This design was run with modified .lib files in place of the original ASAP7 PDK's. Gate delays, capacitances and power were changed (see the excerpt below), so these are not the results of the original ASAP7. The PDK's .lef, .gds and wire RC files are unchanged.

**config.mk**
```make
export PLATFORM = asap7
export DESIGN_NAME = mdl_relpgrewind_flat
export DESIGN_NICKNAME = d
export VERILOG_FILES = /design/src/rtl/mdl_relpgrewind_if.sv /design/src/rtl/mdl_relpgrewind.sv /design/src/flat_wrapper.sv
export SDC_FILE = /design/constraint.sdc
export NUM_CORES = 1
export LEC_CHECK = 0
export ABC_AREA = 1
export ABC_CLOCK_PERIOD_IN_PS = 530
export BUFFER_PORTS_ARGS = -buffer_cell BUFx2_ASAP7_75t_R
export CAP_MARGIN = 20
export CORE_ASPECT_RATIO = 1.5
export CORE_MARGIN = 1.5
export CORE_UTILIZATION = 50
export CORNER = WC
export CTS_CLUSTER_SIZE = 8
export DETAILED_ROUTE_END_ITERATION = 10
export GPL_TIMING_DRIVEN = 0
export PLACE_DENSITY_LB_ADDON = 0.3
export SLEW_MARGIN = 20
export SYNTH_ARGS = -nofsm -noshare
export SYNTH_HDL_FRONTEND = slang
export SYNTH_SLANG_ARGS = --single-unit
export WC_NLDM_LIB_FILES = /design/modified/asap7sc7p5t_AO_RVT_SS_nldm_211120.lib /design/modified/asap7sc7p5t_INVBUF_RVT_SS_nldm_220122.lib /design/modified/asap7sc7p5t_OA_RVT_SS_nldm_211120.lib /design/modified/asap7sc7p5t_SIMPLE_RVT_SS_nldm_211120.lib /design/modified/asap7sc7p5t_SEQ_RVT_SS_nldm_220123.lib
```
**constraint.sdc**
```tcl
# times in ps, capacitances in fF
create_clock -name i_MCLK -period 530 [get_ports i_MCLK]
set_input_delay 26.5 -clock i_MCLK [delete_from_list [all_inputs] [get_ports i_MCLK]]
set_output_delay 26.5 -clock i_MCLK [all_outputs]
set_load 5 [all_outputs]
```
**src/rtl/mdl_relpgrewind_if.sv**
```systemverilog
// Seek/load/position bus of the reverse relative-page engine.
// master = host side (drives requests), slave = the engine.
interface mdl_relpgrewind_if;
    logic        i_POS_LD;
    logic [11:0] i_POS_D;
    logic        i_SEEK_REQ;
    logic [11:0] i_SEEK_TGT;
    logic        i_SEEK_ABORT;
    logic        o_SEEK_BUSY;
    logic        o_SEEK_DONE;
    logic        o_SEEK_ERR;
    logic [11:0] o_STEPS;
    logic        o_POS_LSB;
    logic [11:0] o_POS;

    modport master (
        output i_POS_LD, i_POS_D, i_SEEK_REQ, i_SEEK_TGT, i_SEEK_ABORT,
        input  o_SEEK_BUSY, o_SEEK_DONE, o_SEEK_ERR, o_STEPS, o_POS_LSB, o_POS
    );
    modport slave (
        input  i_POS_LD, i_POS_D, i_SEEK_REQ, i_SEEK_TGT, i_SEEK_ABORT,
        output o_SEEK_BUSY, o_SEEK_DONE, o_SEEK_ERR, o_STEPS, o_POS_LSB, o_POS
    );
endinterface

```
**src/rtl/mdl_relpgrewind.sv**
```systemverilog
// Bit-serial reverse page-position engine (mod 2053, step -522) with a rewind-to-target seek FSM.
// Optional macro RELPG_SEEK_TIMEOUT_EN adds the ERR state after 2053 unmatched steps.
module mdl_relpgrewind (
    input  logic             i_MCLK,
    input  logic             i_RST_n,
    input  logic             i_CLK2M_PCEN_n,
    input  logic [19:0]      i_ROT20_n,
    mdl_relpgrewind_if.slave bus
);
    localparam logic [1:0]  ST_IDLE = 2'd0;
    localparam logic [1:0]  ST_SEEK = 2'd1;
    localparam logic [1:0]  ST_DONE = 2'd2;
    localparam logic [1:0]  ST_ERR  = 2'd3;
    localparam logic [11:0] C_SUB   = 12'hDF6;   // -522 in 12 bits
    localparam logic [11:0] C_WRAP  = 12'h5FB;   // +1531 = -522 + 2053
    localparam logic [11:0] C_CMP   = 12'h20A;   // 522
    localparam logic [11:0] C_MOD   = 12'd2053;
    localparam logic [11:0] C_SAT   = 12'hFFF;

    logic [11:0] r_pos, r_tgt, r_steps, r_pos_snap, r_ld_d;
    logic        r_carry, r_g, r_ge, r_step_en, r_ld_pend;
    logic [1:0]  r_state;

    logic [19:0] w_slot;
    logic [4:0]  w_k;
    logic        w_en, w_any, w_shift, w_s0, w_s12, w_s19;
    logic [11:0] w_const, w_ld_val;
    logic        w_cbit, w_gbit, w_sum, w_cout, w_g_in, w_g;
    logic        w_match, w_timeout, w_abort, w_ld, w_start;

    genvar gi;
    generate
        for (gi = 0; gi < 20; gi++) begin : g_slot
            assign w_slot[gi] = ~i_ROT20_n[gi];
        end
    endgenerate

    always_comb begin
        w_k = 5'd0;
        for (int i = 0; i < 20; i++)
            if (w_slot[i]) w_k = w_k | 5'(i);
    end

    assign w_en    = ~i_CLK2M_PCEN_n;
    assign w_any   = |w_slot;
    assign w_shift = w_any & (w_k < 5'd12);
    assign w_s0    = w_any & (w_k == 5'd0);
    assign w_s12   = w_any & (w_k == 5'd12);
    assign w_s19   = w_any & (w_k == 5'd19);

    // Addend bit for the current slot; zero outside slots 0-11 or when not stepping.
    assign w_const = r_step_en ? (r_ge ? C_SUB : C_WRAP) : 12'd0;
    assign w_cbit  = |(w_const & w_slot[11:0]);
    assign w_gbit  = |(C_CMP & w_slot[11:0]);
    assign w_sum   = r_pos[0] ^ w_cbit ^ r_carry;
    assign w_cout  = (r_pos[0] & w_cbit) | (r_pos[0] & r_carry) | (w_cbit & r_carry);

    // LSB-first magnitude compare of the new value against 522; higher bits override.
    assign w_g_in  = w_s0 ? 1'b1 : r_g;
    assign w_g     = (w_sum & ~w_gbit) | (~(w_sum ^ w_gbit) & w_g_in);

    assign w_ld_val = (r_ld_d >= C_MOD) ? (r_ld_d - C_MOD) : r_ld_d;
    assign w_match  = (r_pos == r_tgt);
    assign w_abort  = bus.i_SEEK_ABORT;
    assign w_ld     = bus.i_POS_LD;
    assign w_start  = bus.i_SEEK_REQ & ~w_abort & ~w_ld & ~r_ld_pend;

`ifdef RELPG_SEEK_TIMEOUT_EN
    assign w_timeout      = (r_steps == C_MOD);
    assign bus.o_SEEK_ERR = (r_state == ST_ERR);
`else
    assign w_timeout      = 1'b0;
    assign bus.o_SEEK_ERR = 1'b0;
`endif

    always_ff @(posedge i_MCLK or negedge i_RST_n) begin
        if (!i_RST_n) begin
            r_pos      <= 12'd0;
            r_carry    <= 1'b0;
            r_g        <= 1'b0;
            r_ge       <= 1'b0;
            r_pos_snap <= 12'd0;
        end else if (w_en) begin
            if (w_shift) begin
                r_pos   <= {w_sum, r_pos[11:1]};
                r_carry <= w_cout;
                r_g     <= w_g;
            end
            if (w_s12)
                r_pos_snap <= r_pos;
            if (w_s19) begin
                r_carry <= 1'b0;
                r_ge    <= r_g;
                if (r_ld_pend) begin
                    r_pos <= w_ld_val;
                    r_ge  <= (w_ld_val >= 12'd522);
                end
            end
        end
    end

    // A load waits for the frame boundary so the serial register is never split mid-frame.
    always_ff @(posedge i_MCLK or negedge i_RST_n) begin
        if (!i_RST_n) begin
            r_ld_pend <= 1'b0;
            r_ld_d    <= 12'd0;
        end else if (w_en) begin
            if (w_s19)
                r_ld_pend <= 1'b0;
            if (w_ld) begin
                r_ld_pend <= 1'b1;
                r_ld_d    <= bus.i_POS_D;
            end
        end
    end

    always_ff @(posedge i_MCLK or negedge i_RST_n) begin
        if (!i_RST_n) begin
            r_state   <= ST_IDLE;
            r_tgt     <= 12'd0;
            r_steps   <= 12'd0;
            r_step_en <= 1'b0;
        end else if (w_en) begin
            if (w_s19)
                r_step_en <= (r_state == ST_SEEK) & ~w_abort & ~w_ld & ~w_match & ~w_timeout;
            case (r_state)
                ST_IDLE: begin
                    if (w_start) begin
                        r_state <= ST_SEEK;
                        r_tgt   <= bus.i_SEEK_TGT;
                        r_steps <= 12'd0;
                    end
                end
                ST_SEEK: begin
                    if (w_abort | w_ld)
                        r_state <= ST_IDLE;
                    else if (w_s19) begin
                        if (w_match)
                            r_state <= ST_DONE;
                        else if (w_timeout)
                            r_state <= ST_ERR;
                        else if (r_steps != C_SAT)
                            r_steps <= r_steps + 12'd1;
                    end
                end
                ST_DONE, ST_ERR: begin
                    if (w_abort | bus.i_SEEK_REQ)
                        r_state <= ST_IDLE;
                end
                default: r_state <= ST_IDLE;
            endcase
        end
    end

    assign bus.o_SEEK_BUSY = (r_state == ST_SEEK);
    assign bus.o_SEEK_DONE = (r_state == ST_DONE);
    assign bus.o_STEPS     = r_steps;
    assign bus.o_POS_LSB   = w_sum;
    assign bus.o_POS       = r_pos_snap;
endmodule
```
**src/flat_wrapper.sv**
```systemverilog
// flat-port wrapper written by rule: the top's interface ports become plain ports
module mdl_relpgrewind_flat 
  (i_MCLK, i_RST_n, i_CLK2M_PCEN_n, i_ROT20_n, bus_i_POS_LD, bus_i_POS_D, bus_i_SEEK_REQ, bus_i_SEEK_TGT, bus_i_SEEK_ABORT, bus_o_SEEK_BUSY, bus_o_SEEK_DONE, bus_o_SEEK_ERR, bus_o_STEPS, bus_o_POS_LSB, bus_o_POS);
  mdl_relpgrewind_if bus_i ();
  input  logic i_MCLK;
  input  logic i_RST_n;
  input  logic i_CLK2M_PCEN_n;
  input  logic [19:0] i_ROT20_n;
  input wire logic [$bits(bus_i.i_POS_LD)-1:0] bus_i_POS_LD;
  input wire logic [$bits(bus_i.i_POS_D)-1:0] bus_i_POS_D;
  input wire logic [$bits(bus_i.i_SEEK_REQ)-1:0] bus_i_SEEK_REQ;
  input wire logic [$bits(bus_i.i_SEEK_TGT)-1:0] bus_i_SEEK_TGT;
  input wire logic [$bits(bus_i.i_SEEK_ABORT)-1:0] bus_i_SEEK_ABORT;
  output wire logic [$bits(bus_i.o_SEEK_BUSY)-1:0] bus_o_SEEK_BUSY;
  output wire logic [$bits(bus_i.o_SEEK_DONE)-1:0] bus_o_SEEK_DONE;
  output wire logic [$bits(bus_i.o_SEEK_ERR)-1:0] bus_o_SEEK_ERR;
  output wire logic [$bits(bus_i.o_STEPS)-1:0] bus_o_STEPS;
  output wire logic [$bits(bus_i.o_POS_LSB)-1:0] bus_o_POS_LSB;
  output wire logic [$bits(bus_i.o_POS)-1:0] bus_o_POS;
  assign bus_i.i_POS_LD = bus_i_POS_LD;
  assign bus_i.i_POS_D = bus_i_POS_D;
  assign bus_i.i_SEEK_REQ = bus_i_SEEK_REQ;
  assign bus_i.i_SEEK_TGT = bus_i_SEEK_TGT;
  assign bus_i.i_SEEK_ABORT = bus_i_SEEK_ABORT;
  assign bus_o_SEEK_BUSY = bus_i.o_SEEK_BUSY;
  assign bus_o_SEEK_DONE = bus_i.o_SEEK_DONE;
  assign bus_o_SEEK_ERR = bus_i.o_SEEK_ERR;
  assign bus_o_STEPS = bus_i.o_STEPS;
  assign bus_o_POS_LSB = bus_i.o_POS_LSB;
  assign bus_o_POS = bus_i.o_POS;
  mdl_relpgrewind u_core (.i_MCLK(i_MCLK), .i_RST_n(i_RST_n), .i_CLK2M_PCEN_n(i_CLK2M_PCEN_n), .i_ROT20_n(i_ROT20_n), .bus(bus_i));
endmodule
```
**asap7_excerpts/config.mk**
```make
# Excerpt of asap7/config.mk
# The design's config.mk overrides what is set with ?=.
export DONT_USE_CELLS          = *x1p*_ASAP7* *xp*_ASAP7*
export DONT_USE_CELLS          += SDF* ICG*
export PLACE_DENSITY ?= 0.60
export MIN_ROUTING_LAYER       ?= M2
export MIN_CLK_ROUTING_LAYER   ?= M4
export MAX_ROUTING_LAYER       ?= M7
```
**asap7_excerpts/tech.lef**
```lef
# Excerpt of asap7/lef/asap7_tech_1x_201209.lef
LAYER M2
  TYPE ROUTING ;
  DIRECTION HORIZONTAL ;
  WIDTH 0.018 ;
  PITCH 0.045 0.036 ;
END M2
LAYER M3
  TYPE ROUTING ;
  DIRECTION VERTICAL ;
  PITCH 0.036 ;
  WIDTH 0.018 ;
END M3
LAYER M4
  TYPE ROUTING ;
  DIRECTION HORIZONTAL ;
  PITCH 0.048 ;
  WIDTH 0.024 ;
END M4
LAYER M5
  TYPE ROUTING ;
  DIRECTION VERTICAL ;
  PITCH 0.048 ;
  WIDTH 0.024 ;
END M5
LAYER M6
  TYPE ROUTING ;
  DIRECTION HORIZONTAL ;
  PITCH 0.064 ;
  WIDTH 0.032 ;
END M6
LAYER M7
  TYPE ROUTING ;
  DIRECTION VERTICAL ;
  PITCH 0.064 ;
  WIDTH 0.032 ;
  TYPE ROUTING ;
  DIRECTION VERTICAL ;
END M7
# Excerpt of asap7/lef/asap7sc7p5t_28_R_1x_220121a.lef
SITE asap7sc7p5t
  CLASS CORE ;
  SIZE 0.054 BY 0.270 ;
END asap7sc7p5t
```
**asap7_excerpts/setRC.tcl**
```tcl
# Excerpt of asap7/setRC.tcl
# Resistance in kohm and capacitance in fF, per um of wire. Final timing uses extracted values instead.
set_layer_rc -layer M2 -resistance 4.62311E-02 -capacitance 1.84542E-01
set_layer_rc -layer M3 -resistance 3.63251E-02 -capacitance 1.53955E-01
set_layer_rc -layer M4 -resistance 2.03083E-02 -capacitance 1.89434E-01
set_layer_rc -layer M5 -resistance 1.93005E-02 -capacitance 1.71593E-01
set_layer_rc -layer M6 -resistance 1.18619E-02 -capacitance 1.76146E-01
set_layer_rc -layer M7 -resistance 1.25311E-02 -capacitance 1.47030E-01
set_wire_rc -signal -resistance 3.23151E-02 -capacitance 1.73323E-01
set_wire_rc -clock -resistance 5.13971E-02 -capacitance 1.44549E-01
```
**asap7_excerpts/modified/cells.lib**
```liberty
/* modified .lib (not the original values) */
/* An excerpt, not the whole library; the values are the modified ones that the flow read. It holds,
   for a selection of cell families, the type with the most total area after synthesis of the first
   run. It also covers part of the worst setup path after layout of the first run. Some of that
   path's arcs have their delay table, with only the index points near the path's slews and loads.
   The other tables are samples, cut to their first index points. All files have the units and
   conditions of the first. Other cells, attributes and tables are omitted. */
/* /design/modified/asap7sc7p5t_AO_RVT_SS_nldm_211120.lib (modified) */
library (asap7sc7p5t_AO_RVT_SS_nldm_211120) {
  delay_model : table_lookup;
  capacitive_load_unit (1,ff);
  leakage_power_unit : "1pW";
  time_unit : "1ps";
  voltage_unit : "1V";
  nom_voltage : 0.63;
  lu_table_template (delay_template_7x7_x1) {
    variable_1 : input_net_transition;
    variable_2 : total_output_net_capacitance;
  }
  power_lut_template (power_template_7x7_x1) {
    variable_1 : input_transition_time;
    variable_2 : total_output_net_capacitance;
  }
  cell (AO21x1_ASAP7_75t_R) {
    area : 0.08748;
    leakage_power () {
      value : 845.652;
    }
    pin (Y) {
      direction : output;
      function : "(A1 * A2) + (B)";
      internal_power () {
        related_pin : "B";
        when : "(!A1 * !A2)";
        rise_power (power_template_7x7_x1) {
          index_1 ("5, 10, 20");
          index_2 ("0.72, 1.44");
          values ( \
            "0.0701823, 0.0724846", \
            "0.0681493, 0.0705407", \
            "0.0644116, 0.0665275" \
          );
        }
      }
    }
    pin (A1) {
      direction : input;
      capacitance : 0.643132;
      rise_capacitance : 0.643132;
      fall_capacitance : 0.633825;
    }
    pin (A2) {
      direction : input;
      capacitance : 0.660315;
      rise_capacitance : 0.660017;
      fall_capacitance : 0.660315;
    }
    pin (B) {
      direction : input;
      capacitance : 0.661426;
      rise_capacitance : 0.656676;
      fall_capacitance : 0.661426;
    }
  }
  cell (AO21x2_ASAP7_75t_R) {
    area : 0.10206;
    pin (Y) {
      direction : output;
      function : "(A1 * A2) + (B)";
      timing () {
        related_pin : "A2";
        timing_sense : positive_unate;
        timing_type : combinational;
        cell_rise (delay_template_7x7_x1) {
          index_1 ("10, 20, 40");
          index_2 ("1.44, 2.88");
          values ( \
            "25.6157, 30.431", \
            "28.3193, 33.0705", \
            "33.5584, 38.2886" \
          );
        }
      }
    }
    pin (A1) {
      direction : input;
      capacitance : 0.643691;
      rise_capacitance : 0.643691;
      fall_capacitance : 0.63503;
    }
    pin (A2) {
      direction : input;
      capacitance : 0.662107;
      rise_capacitance : 0.662107;
      fall_capacitance : 0.661977;
    }
    pin (B) {
      direction : input;
      capacitance : 0.66286;
      rise_capacitance : 0.658167;
      fall_capacitance : 0.66286;
    }
  }
}
/* /design/modified/asap7sc7p5t_INVBUF_RVT_SS_nldm_220122.lib (modified) */
library (asap7sc7p5t_INVBUF_RVT_SS_nldm_211120) {
  lu_table_template (delay_template_7x7_x1) {
    variable_1 : input_net_transition;
    variable_2 : total_output_net_capacitance;
  }
  cell (BUFx2_ASAP7_75t_R) {
    area : 0.0729;
    leakage_power () {
      value : 1753.89;
    }
    pin (Y) {
      direction : output;
      function : "A";
    }
    pin (A) {
      direction : input;
      capacitance : 0.541955;
      rise_capacitance : 0.541955;
      fall_capacitance : 0.541821;
    }
  }
  cell (BUFx3_ASAP7_75t_R) {
    area : 0.08748;
    pin (Y) {
      direction : output;
      function : "A";
      timing () {
        related_pin : "A";
        timing_sense : positive_unate;
        timing_type : combinational;
        cell_rise (delay_template_7x7_x1) {
          index_1 ("40, 80");
          index_2 ("1.44, 2.88");
          values ( \
            "28.7713, 31.9818", \
            "37.0178, 40.3607" \
          );
        }
      }
    }
    pin (A) {
      direction : input;
      capacitance : 0.628846;
      rise_capacitance : 0.628792;
      fall_capacitance : 0.628846;
    }
  }
  cell (INVx1_ASAP7_75t_R) {
    area : 0.04374;
    leakage_power () {
      value : 353.579;
    }
    pin (Y) {
      direction : output;
      function : "!A";
    }
    pin (A) {
      direction : input;
      capacitance : 0.567191;
      rise_capacitance : 0.567191;
      fall_capacitance : 0.56655;
    }
  }
  cell (INVx8_ASAP7_75t_R) {
    area : 0.1458;
    pin (Y) {
      direction : output;
      function : "!A";
      timing () {
        related_pin : "A";
        timing_sense : negative_unate;
        timing_type : combinational;
        cell_rise (delay_template_7x7_x1) {
          index_1 ("5, 10, 20, 40");
          index_2 ("5.76, 11.52");
          values ( \
            "10.9514, 16.4471", \
            "12.9436, 18.5028", \
            "16.9677, 22.7231", \
            "22.3601, 30.2842" \
          );
        }
      }
    }
    pin (A) {
      direction : input;
      capacitance : 4.18841;
      rise_capacitance : 4.18828;
      fall_capacitance : 4.18841;
    }
  }
}
/* /design/modified/asap7sc7p5t_OA_RVT_SS_nldm_211120.lib (modified) */
library (asap7sc7p5t_OA_RVT_SS_nldm_211120) {
  lu_table_template (delay_template_7x7_x1) {
    variable_1 : input_net_transition;
    variable_2 : total_output_net_capacitance;
  }
  cell (OA21x2_ASAP7_75t_R) {
    area : 0.10206;
    leakage_power () {
      value : 2620.46;
    }
    pin (Y) {
      direction : output;
      function : "(A1 * B) + (A2 * B)";
      timing () {
        related_pin : "A1";
        timing_sense : positive_unate;
        timing_type : combinational;
        cell_rise (delay_template_7x7_x1) {
          index_1 ("5, 10, 20");
          index_2 ("1.44, 2.88, 5.76");
          values ( \
            "26.5736, 31.6796, 40.5914", \
            "27.921, 33.034, 41.9487", \
            "30.959, 36.0476, 44.9691" \
          );
        }
      }
    }
    pin (A1) {
      direction : input;
      capacitance : 0.764377;
      rise_capacitance : 0.757413;
      fall_capacitance : 0.764377;
    }
    pin (A2) {
      direction : input;
      capacitance : 0.808957;
      rise_capacitance : 0.808957;
      fall_capacitance : 0.807796;
    }
    pin (B) {
      direction : input;
      capacitance : 0.792096;
      rise_capacitance : 0.792096;
      fall_capacitance : 0.783065;
    }
  }
}
/* /design/modified/asap7sc7p5t_SIMPLE_RVT_SS_nldm_211120.lib (modified) */
library (asap7sc7p5t_SIMPLE_RVT_SS_nldm_211120) {
  lu_table_template (delay_template_7x7_x1) {
    variable_1 : input_net_transition;
    variable_2 : total_output_net_capacitance;
  }
  power_lut_template (power_template_7x7_x1) {
    variable_1 : input_transition_time;
    variable_2 : total_output_net_capacitance;
  }
  cell (AND3x1_ASAP7_75t_R) {
    area : 0.08748;
    leakage_power () {
      value : 1070.54;
    }
    pin (Y) {
      direction : output;
      function : "(A * B * C)";
    }
    pin (A) {
      direction : input;
      capacitance : 0.592561;
      rise_capacitance : 0.59081;
      fall_capacitance : 0.592561;
    }
    pin (B) {
      direction : input;
      capacitance : 0.552024;
      rise_capacitance : 0.552024;
      fall_capacitance : 0.542143;
    }
    pin (C) {
      direction : input;
      capacitance : 0.55117;
      rise_capacitance : 0.55117;
      fall_capacitance : 0.53938;
    }
  }
  cell (AND4x1_ASAP7_75t_R) {
    area : 0.10206;
    pin (Y) {
      direction : output;
      function : "(A * B * C * D)";
      timing () {
        related_pin : "A";
        timing_sense : positive_unate;
        timing_type : combinational;
        cell_rise (delay_template_7x7_x1) {
          index_1 ("10, 20");
          index_2 ("1.44, 2.88");
          values ( \
            "69.1345, 85.3737", \
            "72.6163, 88.878" \
          );
        }
      }
    }
    pin (A) {
      direction : input;
      capacitance : 0.597306;
      rise_capacitance : 0.596595;
      fall_capacitance : 0.597306;
    }
    pin (B) {
      direction : input;
      capacitance : 0.551816;
      rise_capacitance : 0.551816;
      fall_capacitance : 0.542303;
    }
    pin (C) {
      direction : input;
      capacitance : 0.547894;
      rise_capacitance : 0.547894;
      fall_capacitance : 0.536725;
    }
    pin (D) {
      direction : input;
      capacitance : 0.568599;
      rise_capacitance : 0.568599;
      fall_capacitance : 0.555986;
    }
  }
  cell (NAND2x1_ASAP7_75t_R) {
    area : 0.08748;
    leakage_power () {
      value : 632.338;
    }
    pin (Y) {
      direction : output;
      function : "(!A) + (!B)";
    }
    pin (A) {
      direction : input;
      capacitance : 1.03589;
      rise_capacitance : 1.03589;
      fall_capacitance : 0.99951;
    }
    pin (B) {
      direction : input;
      capacitance : 1.03538;
      rise_capacitance : 1.03527;
      fall_capacitance : 1.03538;
    }
  }
  cell (NAND3x2_ASAP7_75t_R) {
    area : 0.2916;
    pin (Y) {
      direction : output;
      function : "(!A) + (!B) + (!C)";
      timing () {
        related_pin : "B";
        timing_sense : negative_unate;
        timing_type : combinational;
        cell_fall (delay_template_7x7_x1) {
          index_1 ("20, 40, 80");
          index_2 ("2.88, 5.76");
          values ( \
            "29.6889, 39.2046", \
            "36.1884, 46.881", \
            "45.1209, 58.4657" \
          );
        }
      }
    }
    pin (A) {
      direction : input;
      capacitance : 2.76331;
      rise_capacitance : 2.75989;
      fall_capacitance : 2.76331;
    }
    pin (B) {
      direction : input;
      capacitance : 2.69838;
      rise_capacitance : 2.69838;
      fall_capacitance : 2.60099;
    }
    pin (C) {
      direction : input;
      capacitance : 2.47102;
      rise_capacitance : 2.47102;
      fall_capacitance : 2.35595;
    }
  }
  cell (NOR2x1_ASAP7_75t_R) {
    area : 0.08748;
    leakage_power () {
      value : 1217.28;
    }
    pin (Y) {
      direction : output;
      function : "(!A * !B)";
      internal_power () {
        related_pin : "B";
        rise_power (power_template_7x7_x1) {
          index_1 ("5, 10");
          index_2 ("0.72, 1.44");
          values ( \
            "0.123553, 0.125352", \
            "0.120241, 0.122398" \
          );
        }
      }
    }
    pin (A) {
      direction : input;
      capacitance : 1.11884;
      rise_capacitance : 1.08658;
      fall_capacitance : 1.11884;
    }
    pin (B) {
      direction : input;
      capacitance : 1.13723;
      rise_capacitance : 1.13723;
      fall_capacitance : 1.13518;
    }
  }
  cell (NOR3x2_ASAP7_75t_R) {
    area : 0.2916;
    pin (Y) {
      direction : output;
      function : "(!A * !B * !C)";
      timing () {
        related_pin : "A";
        timing_sense : negative_unate;
        timing_type : combinational;
        cell_rise (delay_template_7x7_x1) {
          index_1 ("40, 80, 160");
          index_2 ("1.44, 2.88, 5.76");
          values ( \
            "30.9054, 39.618, 53.9622", \
            "36.9718, 48.2553, 67.2917", \
            "43.2219, 58.4038, 82.8252" \
          );
        }
      }
    }
    pin (A) {
      direction : input;
      capacitance : 2.97909;
      rise_capacitance : 2.97909;
      fall_capacitance : 2.96984;
    }
    pin (B) {
      direction : input;
      capacitance : 2.89978;
      rise_capacitance : 2.8215;
      fall_capacitance : 2.89978;
    }
    pin (C) {
      direction : input;
      capacitance : 2.66585;
      rise_capacitance : 2.56388;
      fall_capacitance : 2.66585;
    }
  }
  cell (OR3x1_ASAP7_75t_R) {
    area : 0.08748;
    leakage_power () {
      value : 1189.72;
    }
    pin (Y) {
      direction : output;
      function : "(A) + (B) + (C)";
      timing () {
        related_pin : "A";
        timing_sense : positive_unate;
        timing_type : combinational;
        cell_rise (delay_template_7x7_x1) {
          index_1 ("5, 10");
          index_2 ("0.72, 1.44, 2.88");
          values ( \
            "26.7586, 33.5375, 46.5273", \
            "29.1844, 35.9967, 49.0477" \
          );
        }
      }
    }
    pin (A) {
      direction : input;
      capacitance : 0.61508;
      rise_capacitance : 0.61508;
      fall_capacitance : 0.614252;
    }
    pin (B) {
      direction : input;
      capacitance : 0.572211;
      rise_capacitance : 0.564826;
      fall_capacitance : 0.572211;
    }
    pin (C) {
      direction : input;
      capacitance : 0.572795;
      rise_capacitance : 0.562789;
      fall_capacitance : 0.572795;
    }
  }
  cell (TIEHIx1_ASAP7_75t_R) {
    area : 0.04374;
    leakage_power () {
      value : 0.710968;
    }
    pin (H) {
      direction : output;
      function : "1";
    }
  }
  cell (XNOR2x2_ASAP7_75t_R) {
    area : 0.16038;
    leakage_power () {
      value : 1836.78;
    }
    pin (Y) {
      direction : output;
      function : "(A * B) + (!A * !B)";
      timing () {
        related_pin : "A";
        timing_sense : positive_unate;
        timing_type : combinational;
        when : "B";
        cell_rise (delay_template_7x7_x1) {
          index_1 ("5, 10, 20");
          index_2 ("1.44, 2.88, 5.76");
          values ( \
            "32.8704, 38.9367, 49.4181", \
            "34.2346, 40.303, 50.7854", \
            "36.9232, 42.9805, 53.4662" \
          );
        }
      }
    }
    pin (A) {
      direction : input;
      capacitance : 0.956322;
      rise_capacitance : 0.95546;
      fall_capacitance : 0.956322;
    }
    pin (B) {
      direction : input;
      capacitance : 0.910318;
      rise_capacitance : 0.910318;
      fall_capacitance : 0.820067;
    }
  }
}
/* /design/modified/asap7sc7p5t_SEQ_RVT_SS_nldm_220123.lib (modified) */
library (asap7sc7p5t_SEQ_RVT_SS_nldm_220123) {
  lu_table_template (delay_template_7x7) {
    variable_1 : input_net_transition;
    variable_2 : total_output_net_capacitance;
  }
  power_lut_template (passive_power_template_7x1) {
    variable_1 : input_transition_time;
  }
  cell (DFFASRHQNx1_ASAP7_75t_R) {
    area : 0.37908;
    leakage_power () {
      value : 2923.2;
    }
    pin (QN) {
      direction : output;
      function : "IQN";
      timing () {
        related_pin : "CLK";
        timing_sense : non_unate;
        timing_type : rising_edge;
        cell_fall (delay_template_7x7) {
          index_1 ("10, 20, 40, 80");
          index_2 ("2.88, 5.76");
          values ( \
            "118.44, 141.44", \
            "122.565, 145.575", \
            "130.309, 153.303", \
            "142.688, 165.706" \
          );
        }
      }
    }
    pin (CLK) {
      direction : input;
      capacitance : 0.551157;
      rise_capacitance : 0.551157;
      fall_capacitance : 0.550413;
      internal_power () {
        when : "(!D * !RESETN * !SETN * !QN)";
        rise_power (passive_power_template_7x1) {
          index_1 ("5, 10, 20");
          values ( \
            "0.129483, 0.128525, 0.127006" \
          );
        }
      }
    }
    pin (D) {
      direction : input;
      capacitance : 0.67032;
      rise_capacitance : 0.67032;
      fall_capacitance : 0.66255;
    }
    pin (RESETN) {
      direction : input;
      capacitance : 0.894112;
      rise_capacitance : 0.894112;
      fall_capacitance : 0.890354;
    }
    pin (SETN) {
      direction : input;
      capacitance : 1.30354;
      rise_capacitance : 1.30354;
      fall_capacitance : 1.30289;
    }
    ff (IQN,IQNN) {
      clear : "!SETN";
      clocked_on : "CLK";
      next_state : "!D";
      preset : "!RESETN";
    }
  }
}
```
The following results are with the modified .lib, not the original.
* Cells and area after synthesis of the first run, for the excerpt's cell types
Cells by type:
- DFFASRHQNx1 | count 67, total area 25.398 um2
- AO21x1 | count 69, total area 6.036 um2
- NOR2x1 | count 43, total area 3.762 um2
- NAND2x1 | count 39, total area 3.412 um2
- AND3x1 | count 38, total area 3.324 um2
- INVx1 | count 71, total area 3.106 um2
- OA21x2 | count 18, total area 1.837 um2
- BUFx2 | count 17, total area 1.239 um2
- XNOR2x2 | count 7, total area 1.123 um2
- AND4x1 | count 6, total area 0.612 um2
- OR3x1 | count 6, total area 0.525 um2
- AO21x2 | count 4, total area 0.408 um2
- NAND3x2 | count 1, total area 0.292 um2
- NOR3x2 | count 1, total area 0.292 um2
- BUFx3 | count 3, total area 0.262 um2
- TIEHIx1 | count 1, total area 0.044 um2
- other types (25) | count 122, total area 15.674 um2
- total | count 513, total area 67.345 um2

* Worst setup path after layout of the first run, arc by arc
Extracted parasitics: loads include the wires, and delays are computed at the effective capacitance, not at the whole load.
Start of the path: kind register to register, launch clock arrival 77.7 ps
Arc by arc:
- DFFASRHQNx1 | arc CLK to QN, transitions rise to fall, wire delay to the input 0.0 ps, input slew 31.9 ps, output load 3.12 fF, cell delay 129.0 ps, output arrival 206.7 ps
- NOR2x2 | arc B to Y, transitions fall to rise, wire delay to the input 0.3 ps, input slew 70.4 ps, output load 3.32 fF, cell delay 49.2 ps, output arrival 256.1 ps
- NAND3x2 | arc B to Y, transitions rise to fall, wire delay to the input 0.2 ps, input slew 64.3 ps, output load 3.78 fF, cell delay 45.3 ps, output arrival 301.6 ps
- NOR3x2 | arc A to Y, transitions fall to rise, wire delay to the input 0.4 ps, input slew 52.2 ps, output load 3.17 fF, cell delay 43.6 ps, output arrival 345.7 ps
- BUFx3 | arc A to Y, transitions rise to rise, wire delay to the input 0.5 ps, input slew 61.2 ps, output load 1.42 fF, cell delay 33.1 ps, output arrival 379.3 ps
- AND4x1 | arc A to Y, transitions rise to rise, wire delay to the input 0.1 ps, input slew 13.0 ps, output load 1.86 fF, cell delay 74.9 ps, output arrival 454.3 ps
- AO31x2 | arc A2 to Y, transitions rise to rise, wire delay to the input 0.1 ps, input slew 59.8 ps, output load 3.46 fF, cell delay 41.8 ps, output arrival 496.2 ps
- AOI21x1 | arc A2 to Y, transitions rise to fall, wire delay to the input 0.6 ps, input slew 30.4 ps, output load 2.10 fF, cell delay 19.4 ps, output arrival 516.3 ps
- BUFx6f | arc A to Y, transitions fall to fall, wire delay to the input 0.1 ps, input slew 31.1 ps, output load 5.39 fF, cell delay 30.0 ps, output arrival 546.4 ps
- INVx8 | arc A to Y, transitions fall to rise, wire delay to the input 0.6 ps, input slew 14.7 ps, output load 9.66 fF, cell delay 18.2 ps, output arrival 565.2 ps
- AO21x2 | arc A2 to Y, transitions rise to rise, wire delay to the input 0.9 ps, input slew 26.1 ps, output load 1.05 fF, cell delay 28.6 ps, output arrival 594.8 ps
At the end point: arrival 594.9 ps, data required time 576.5 ps, path slack -18.4 ps

The following results are with the modified .lib, not the original.
==> results of run 1 <==
==> sequential cells by signal (all words and copies together) (netlist names), 2 cells and up <==
register,count
u_core.r_tgt,12
u_core.r_ld_d,12
u_core.bus.o_STEPS,12
u_core.r_pos,12
u_core.r_state,2
u_core.bus.o_POS,12
==> cells in the final DEF, fill, tap and decap left out, drive strengths merged, types with 2 or more instances in the layout <==
master	Yosys	routed
BUF	23	207
INV	77	82
AO21	73	73
DFFASRHQN	67	67
TIEHI	1	67
NOR2	45	45
NAND2	42	42
AND3	38	38
AND2	26	26
AOI21	22	22
OA21	18	18
AOI211	15	15
OAI21	9	9
XNOR2	7	7
AND4	6	6
XOR2	6	6
OR3	6	6
AO22	6	6
NAND3	6	6
NOR3	3	3
AO31	2	2
AOI22	2	2
AO32	2	2
OR2	2	2
OA211	2	2
OAI22	2	2
==> routing by layer <==
| layer | wire [um] | vias to the layer above | global-route usage |
|---|---|---|---|
| M1 | - | 2132 | - |
| M2 | 482 | 2888 | 0.169 |
| M3 | 824 | 288 | 0.196 |
| M4 | 112 | 54 | 0.0230 |
| M5 | 45 | 0 | 0.0226 |
| M6 | 0 | 0 | 0 |
| M7 | 0 | - | 0 |
==> kinds of logic (layout without fill, tap and decap cells) <==
family                    Yosys count  count (layout)  share of synthesized area
and+or+nand+nor                   176             176                      0.254
AOI/OAI and AO/OA                 155             155                      0.256
xor gates and xnor gates           13              13                     0.0310
DFF                                67              67                      0.377
buffers and inverters             100             289                     0.0805
other                               2              68                    0.00130
==> power breakdown <==
group	switching [mW]	internal [mW]
clock	0.0495	0.0195
sequential	0.0119	0.0665
combinational	0.102	0.0490
==> cell type report <==
| type | instances | area [um2] | share of cell area |
|---|---|---|---|
| Multi-Input combinational cell | 344 | 37.0 | 0.416 |
| Sequential cell | 67 | 25.4 | 0.286 |
| Timing Repair Buffer | 174 | 13.4 | 0.150 |
| Inverter | 77 | 3.59 | 0.0404 |
| Tap cell | 104 | 3.03 | 0.0341 |
| Tie cell | 68 | 2.97 | 0.0335 |
| Buffer | 23 | 2.04 | 0.0230 |
| Clock buffer | 10 | 1.02 | 0.0115 |
| Clock inverter | 5 | 0.437 | 0.00492 |
==> critical path, stage by stage, from the launching register on <==
cell and delay, ps:
DFFASRHQNx1 129, NOR2x2 49, NAND3x2 45, NOR3x2 44
BUFx3 33, AND4x1 75, AO31x2 42, AOI21x1 19
BUFx6f 30, INVx8 18, AO21x2 29
==> how the worst min path moves through the flow <==
stage | from | endpoint | cells past startpoint
floorplan | i_RST_n | u_core.bus.o_POS[0] | 0
global placement | bus_i_POS_D[10] | u_core.r_ld_d[10] | 2
detailed placement | i_RST_n | u_core.bus.o_POS[2] | 1
CTS | bus_i_SEEK_TGT[9] | u_core.r_tgt[9] | 4
global route | bus_i_SEEK_TGT[2] | u_core.r_tgt[2] | 4
finish | bus_i_SEEK_TGT[9] | u_core.r_tgt[9] | 4
==> timing repair <==
item / in CTS / in global routing
setup buffers: 41 / 13
pin swaps: 13 / 10
hold buffers: 42 / 0
endpoints found under the setup margin: 25 / 15
gates resized for setup: 16 / 3
hold endpoints to repair: 62 / 0
==> through the flow <==
stage                     TNS (ps)  std cells
after floorplan               -793        579
after global placement       -1341        759
after detailed placement     -1457        761
after CTS                     -118        859
after global routing          -339        872
final                         -118        872
==> impl_metrics.toml, run 1 <==
[outcome]
status = "finished, violations left"
violations = "negative setup slack"

[global_routing]
grt_usage = 0.0855
grt_pass1_wl_um = 2420
first_global_vias = 5217
grt_max_degree = 31
overflow = 0

[timing]
final_hold_viol_count = 0
finClkSkew_ps = 6.04
layout_min_cycle_time_ps = 548
final_max_slew_viol_count = 0
min_period_over_period = 1.03
slew_headroom = 0.534
clock.fmax_mhz = 1820
grt_setup_unrepaired = "yes"
hold_ws_ps = 7.24
tightestPinTransition_ps = 149
layout_setup_ws_ps = -18.4
final-setup-viol-count = 12

[worst_setup_path]
path_class = "reg -> reg"
cp.required_ps = 577
critPathCapture = "u_core.bus.o_STEPS[10]"
endpoint_kind = "flop"
r2r_start = "u_core.bus.o_STEPS[1]"
cp-startpoint = "u_core.bus.o_STEPS[1]"
r2r_setup_slack_ps = -18
critical_path.max_fanout = 8
rr_endpoint = "u_core.bus.o_STEPS[10]"
critPathArrivalTime_ps = 595
reg2reg_depth = 10
start_kind = "flop"

[pwr]
total_power_mw = 0.299
p_leak_nw = 800
vdd_drop_max_v = 0.00137
power.density_nw_per_um2 = 3360

[run]
maxCapViolCount = 0

[synthesis]
synth_seq_cells = 67
yosys_warnings = 1
async_flop_share = 1.00
yosysSeqAreaShare = 0.377
synth.avg_cell_area_um2 = 0.131
syn_inst = 513
synth_common_cells = "INVx1, AO21x1, DFFASRHQNx1"
synth_ff_type = "DFFASRHQNx1"
yosysMostFrequentCell = "INVx1"
yosys.area.top_type = "DFFASRHQNx1"
synth_area_leaders = "DFFASRHQNx1, AO21x1, NOR2x1"
synth_area_um2 = 67.3
synth_top_area_share = 0.377
synth_cell_type_count = 41

[cts]
cts_sinks = 67
root_buffer = "BUFx4"
insertion_delay_ps = 79
cts_tree = "built"
numCtsBuffers = 9
htreeDepth = 3
clk_pin_slew_ps = 34
clockBufferDepth = 2

[detailed_routing]
final_antenna_net_count = 0
vias_per_cell = 6.15
drc = 0
drt-total-wl_um = 1460
drt_iter0_drc = 79
wl_per_cell_um = 1.68
dr.pass1.iters = 4
num_vias = 5362

[finish]
fill_cells = 726
drive_above_1_share = 0.391
post-route-util = 0.670
finalInstanceArea_um2 = 88.8
nets = 814
area_growth_pct = 31.9
antenna_cells = 0

[floorplan]
coreArea_um2 = 133
dieArea_um2 = 215
rows = 52
fp.dieW_um = 12.5
io_pins = 78
initial_core_util = 0.508
die_h_um = 17.2

[placed_design]
place_ws_ps = -117
dpl.hpwl_um = 1110
place_area_um2 = 79.6
place_congestion = 0.538
port_buffers = 76

[worst_hold_path]
holdCritPathClass = "in -> reg"
Power figures use the tool's default switching activity.
==> run 2: changes to the inputs <==
--- a/config.mk
+++ b/config.mk
@@ -17,6 +17,7 @@
 export DETAILED_ROUTE_END_ITERATION = 10
 export GPL_TIMING_DRIVEN = 0
 export PLACE_DENSITY_LB_ADDON = 0.3
+export SETUP_SLACK_MARGIN = 40.0
 export SLEW_MARGIN = 20
 export SYNTH_ARGS = -nofsm -noshare
 export SYNTH_HDL_FRONTEND = slang
The following results are with the modified .lib, not the original.
==> run 2 against run 1 <==
  * The flow still finishes with violations (negative setup slack)
  * Worst setup slack worse by 4.7 ps
  * Critical path depth down 1
  * Clock power up 2%
  * Sequential share of layout area down 0.29 points
  * Total power up 1.9%
  * Count of clock-buffer cells in the layout up 1
  * Cell count up 0.11%
  * Core utilization up 0.69 points
  * Combinational power up 3%
  * Critical endpoint unchanged
  * Final area up 1.0%
==> impl_metrics.toml, run 2 (same netlist as run 1, synthesis figures left out) <==
[worst_setup_path]
critPathArrivalTime_ps = 600
cp.required_ps = 577
reg2reg_depth = 9
path_class = "reg -> reg"
endpoint_kind = "flop"
path_delay_family = "simple AND/OR/NAND/NOR gates"
crit_path_top_delay_cell = "DFFASRHQNx1"
cp_num_buf_inv = 2
cp_num_cells = 9
worstPathCellList = "NOR2x2 > NAND3x2 > NOR3x2 > AND4x1 > AO31x2 > AOI21x1 > BUFx6f > INVx8 > AO21x2"
start_kind = "flop"
critical_path.max_fanout = 8
cp_slowest_stage_delay_ps = 129

[finish]
final_common_cell = "BUFx2"
multi_input_area_um2 = 37.6
nets = 814
seq_area_um2 = 25.4
drive_above_1_share = 0.406
fill_cells = 683
area_growth_pct = 33.3
mostFrequentLayoutCells = "BUFx2, AO21x1, DFFASRHQNx1, TIEHIx1, INVx1"
post-route-util = 0.676
antenna_cells = 0
finalInstanceArea_um2 = 89.8

[floorplan]
die_h_um = 17.2
fp.dieW_um = 12.5
io_pins = 78
dieArea_um2 = 215
coreArea_um2 = 133
initial_core_util = 0.508
rows = 52

[timing]
min_period_over_period = 1.04
grt_setup_unrepaired = "yes"
layout_min_cycle_time_ps = 553
tightestPinTransition_ps = 154
layout_setup_ws_ps = -23.1
final_hold_viol_count = 0
clock.fmax_mhz = 1810
finClkSkew_ps = 5.24
final_max_slew_viol_count = 0
final-setup-viol-count = 12
slew_headroom = 0.519

[worst_hold_path]
hold_depth = 3
holdCritPathClass = "in -> reg"

[cts]
insertion_delay_ps = 79
htreeDepth = 3
clockBufferDepth = 2
cts_sinks = 67
clk_pin_slew_ps = 33
cts_tree = "built"
root_buffer = "BUFx4"
numCtsBuffers = 9

[global_routing]
overflow = 0
first_global_vias = 5286
grt_max_degree = 27
grt_usage = 0.0864
grt_pass1_wl_um = 2440

[pwr]
p_leak_nw = 817
power.density_nw_per_um2 = 3390
total_power_mw = 0.304
vdd_drop_max_v = 0.00157

[detailed_routing]
drt_iter0_drc = 57
drc = 0
final_antenna_net_count = 0
num_vias = 5408
wl_per_cell_um = 1.72
vias_per_cell = 6.19
drt-total-wl_um = 1500
dr.pass1.iters = 4

[outcome]
violations = "negative setup slack"
status = "finished, violations left"

[run]
maxCapViolCount = 0

[placed_design]
port_buffers = 76
place_congestion = 0.542
place_ws_ps = -117
place_area_um2 = 79.6
dpl.hpwl_um = 1140
[run 2: cell types whose count changed in the layout (fill, tap and decap cells not counted), sizes merged]
cell / change
BUF: +1
[run 2: repair_timing]
action,CTS,global route
hold buffers,42,0
gates resized for setup,30,8
pin swaps,20,18
setup buffers,45,8
setup endpoints to repair,31,19
gates cloned,1,0
endpoints found under the hold margin,46,0
[run 2: power breakdown]
group	switching, mW	internal (mW)
Sequential	0.0116	0.0665
Clock	0.0493	0.0210
Combinational	0.105	0.0498
Total	0.166	0.137
[run 2: per-layer routing]
metal,wire (um),global-route usage
M7,0,0
M6,0,0
M5,56,0.0278
M2,466,0.166
M4,129,0.0228
M3,845,0.198
[run 2: per-stage QoR]
stage,TNS [ps],std cells,hold WS [ps]
after floorplan,-794,579,-5.14
after global placement,-1305,759,53.0
after detailed placement,-1422,761,41.2
after CTS,-106,865,5.86
after global routing,-432,873,3.72
final,-218,873,6.58
[run 2: area by class of cell]
type | instances | area share
Inverter | 77 | 0.0404
Clock inverter | 5 | 0.00471
Clock buffer | 11 | 0.0125
Multi-Input combinational cell | 344 | 0.418
Sequential cell | 67 | 0.283
Buffer | 23 | 0.0229
Tap cell | 104 | 0.0338
Tie cell | 68 | 0.0331
Timing Repair Buffer | 174 | 0.151
[run 2: final timing paths]
path                                        from                      to  slack, ps
setup / recovery           u_core.bus.o_STEPS[1]  u_core.bus.o_STEPS[10]        -23
hold / removal                      bus_i_POS_LD        u_core.r_ld_d[0]          7
setup reg to reg           u_core.bus.o_STEPS[1]  u_core.bus.o_STEPS[10]        -23
hold reg to reg            u_core.bus.o_STEPS[7]   u_core.bus.o_STEPS[7]         93
max in group asynchronous                i_RST_n        u_core.r_tgt[11]        432
min in group asynchronous                i_RST_n  u_core.bus.o_STEPS[11]         19
[run 2: tightest hold or removal path, stage by stage]
cell    delay (ps)
BUFx2           25
AND3x1          37
AO21x1          24
==> run 3: changes to the inputs <==
--- a/config.mk
+++ b/config.mk
@@ -17,6 +17,7 @@
 export DETAILED_ROUTE_END_ITERATION = 10
 export GPL_TIMING_DRIVEN = 0
 export PLACE_DENSITY_LB_ADDON = 0.3
+export RECOVER_POWER = 50
 export SETUP_SLACK_MARGIN = 40.0
 export SLEW_MARGIN = 20
 export SYNTH_ARGS = -nofsm -noshare
The following results are with the modified .lib, not the original.
==> run 3 against run 2 <==
  * The flow still finishes with violations (negative setup slack)
  * Combinational power barely moved
  * Final area fell by 0.49%
  * Die area stayed put
  * Critical path depth is the same
  * Worst setup slack lost 0.86 ps
  * Sequential share of layout area increased by 0.14 points
  * Global-route usage unchanged
  * Clock skew rose by 0.17 ps
  * Fmax decreased by 0.16%
  * Routed wire length down 0.40%
  * Core utilization shrank 0.33 points
==> impl_metrics.toml, run 3 (same netlist as run 1, synthesis figures left out) <==
[placed_design]
dp.cells = 761
dpl.hpwl_um = 1140
place_congestion = 0.542
port_buffers = 76
place_ws_ps = -117

[detailed_routing]
drt_iter0_drc = 74
num_vias = 5391
m3_length_um = 847
vias_per_cell = 6.18
drt-total-wl_um = 1490
wl_per_cell_um = 1.71
drc = 0
final_antenna_net_count = 0
dr.pass1.iters = 4
wl_m2_um = 473
routed.top_layer = "M5"
wl_m4_um = 115

[worst_setup_path]
cp.required_ps = 577
start_kind = "flop"
endpoint_kind = "flop"
reg2reg_depth = 9
r2r_setup_slack_ps = -24
critical_path.max_fanout = 8
path_class = "reg -> reg"
critPathArrivalTime_ps = 601

[cts]
cts_sinks = 67
insertion_delay_ps = 78
clk_pin_slew_ps = 33
htreeDepth = 3
cts_tree = "built"
numCtsBuffers = 9
clockBufferDepth = 2
root_buffer = "BUFx4"

[finish]
final_common_cell = "BUFx2"
antenna_cells = 0
fill_cells = 682
post-route-util = 0.673
drive_above_1_share = 0.406
fin_cells = 873
area_growth_pct = 32.6
mostFrequentLayoutCells = "BUFx2, AO21x1, DFFASRHQNx1, TIEHIx1, INVx1"
nets = 814

[floorplan]
coreArea_um2 = 133
rows = 52
fp.dieW_um = 12.5
initial_core_util = 0.508
die_h_um = 17.2
dieArea_um2 = 215
io_pins = 78

[timing]
slew_headroom = 0.419
final-setup-viol-count = 12
finClkSkew_ps = 5.41
grt_setup_unrepaired = "yes"
final_max_slew_viol_count = 0
timing.setup.tns_ps = -204
tightestPinTransition_ps = 186
min_period_over_period = 1.05
layout_min_cycle_time_ps = 554
layout_setup_ws_ps = -24.0
final_hold_viol_count = 0
clock.fmax_mhz = 1810

[worst_hold_path]
holdCritPathClass = "in -> reg"
hold_depth = 3

[pwr]
vdd_drop_max_v = 0.00154
power.density_nw_per_um2 = 3400
p_leak_nw = 807

[outcome]
violations = "negative setup slack"
status = "finished, violations left"

[global_routing]
overflow = 0
grt_usage = 0.0864
grt_max_degree = 27
first_global_vias = 5286
grt_pass1_wl_um = 2440

[run]
maxCapViolCount = 0
run 3: changes by cell type in the layout (fill, tap and decap cells not counted):
cell	before	now
BUFx2	172	174
BUFx12f	1	0
BUFx16f	1	0
run 3: per-stage QoR:
step	cell area [um2]	hold slack [ps]	total power, mW
floorplan	70.5	-5.14	0.189
global placement	79.0	53.0	0.213
detailed placement	79.6	41.2	0.216
CTS	88.8	5.86	0.302
global route	89.3	3.72	0.317
finish	89.3	7.27	0.304
run 3: routing by layer:
metal	up-vias	GRT usage
M4	57	0.0228
M1	2133	-
M5	0	0.0278
M2	2917	0.166
M3	284	0.198
M7	-	0
M6	0	0
run 3: area by class of cell:
cell class / count / area, um2 / area share
inverters: 77 / 3.63 / 0.0406
flip-flops and latches: 67 / 25.4 / 0.284
repair buffers: 174 / 13.1 / 0.147
multi-input cells: 344 / 37.6 / 0.421
tie cells: 68 / 2.97 / 0.0333
clock inverters: 5 / 0.423 / 0.00473
clock buffers: 11 / 1.12 / 0.0126
well taps: 104 / 3.03 / 0.0340
plain buffers: 23 / 2.06 / 0.0230
run 3: report_power, final:
| part | leakage (nW) | internal (mW) | switching (mW) | total (mW) |
|---|---|---|---|---|
| clock | 20.2 | 0.0210 | 0.0494 | 0.0704 |
| combinational | 667 | 0.0493 | 0.105 | 0.155 |
| sequential | 119 | 0.0665 | 0.0116 | 0.0782 |
run 3: critical path: stages, from the launching register on:
cell and delay, ps:
DFFASRHQNx1 129, NOR2x2 49, NAND3x2 45, NOR3x2 47
AND4x1 98, AO31x2 46, AOI21x1 25, BUFx6f 32
INVx8 19, AO21x2 28
run 3: worst paths after layout:
check | startpoint | to
max | u_core.bus.o_STEPS[1] | u_core.bus.o_STEPS[10]
min | bus_i_POS_LD | u_core.r_ld_d[0]
min reg2reg | u_core.bus.o_STEPS[7] | u_core.bus.o_STEPS[7]
max in group asynchronous | i_RST_n | u_core.r_ld_d[2]
min in group asynchronous | i_RST_n | u_core.bus.o_STEPS[6]
max reg2reg | u_core.bus.o_STEPS[1] | u_core.bus.o_STEPS[10]
run 3: timing repair:
item | CTS | global route
pin swaps | 20 | 18
endpoints found under the hold margin | 46 | 0
gates cloned | 1 | 0
hold buffers | 42 | 0
resized for setup | 30 | 8
setup buffers | 45 | 8
setup endpoints to repair | 31 | 19
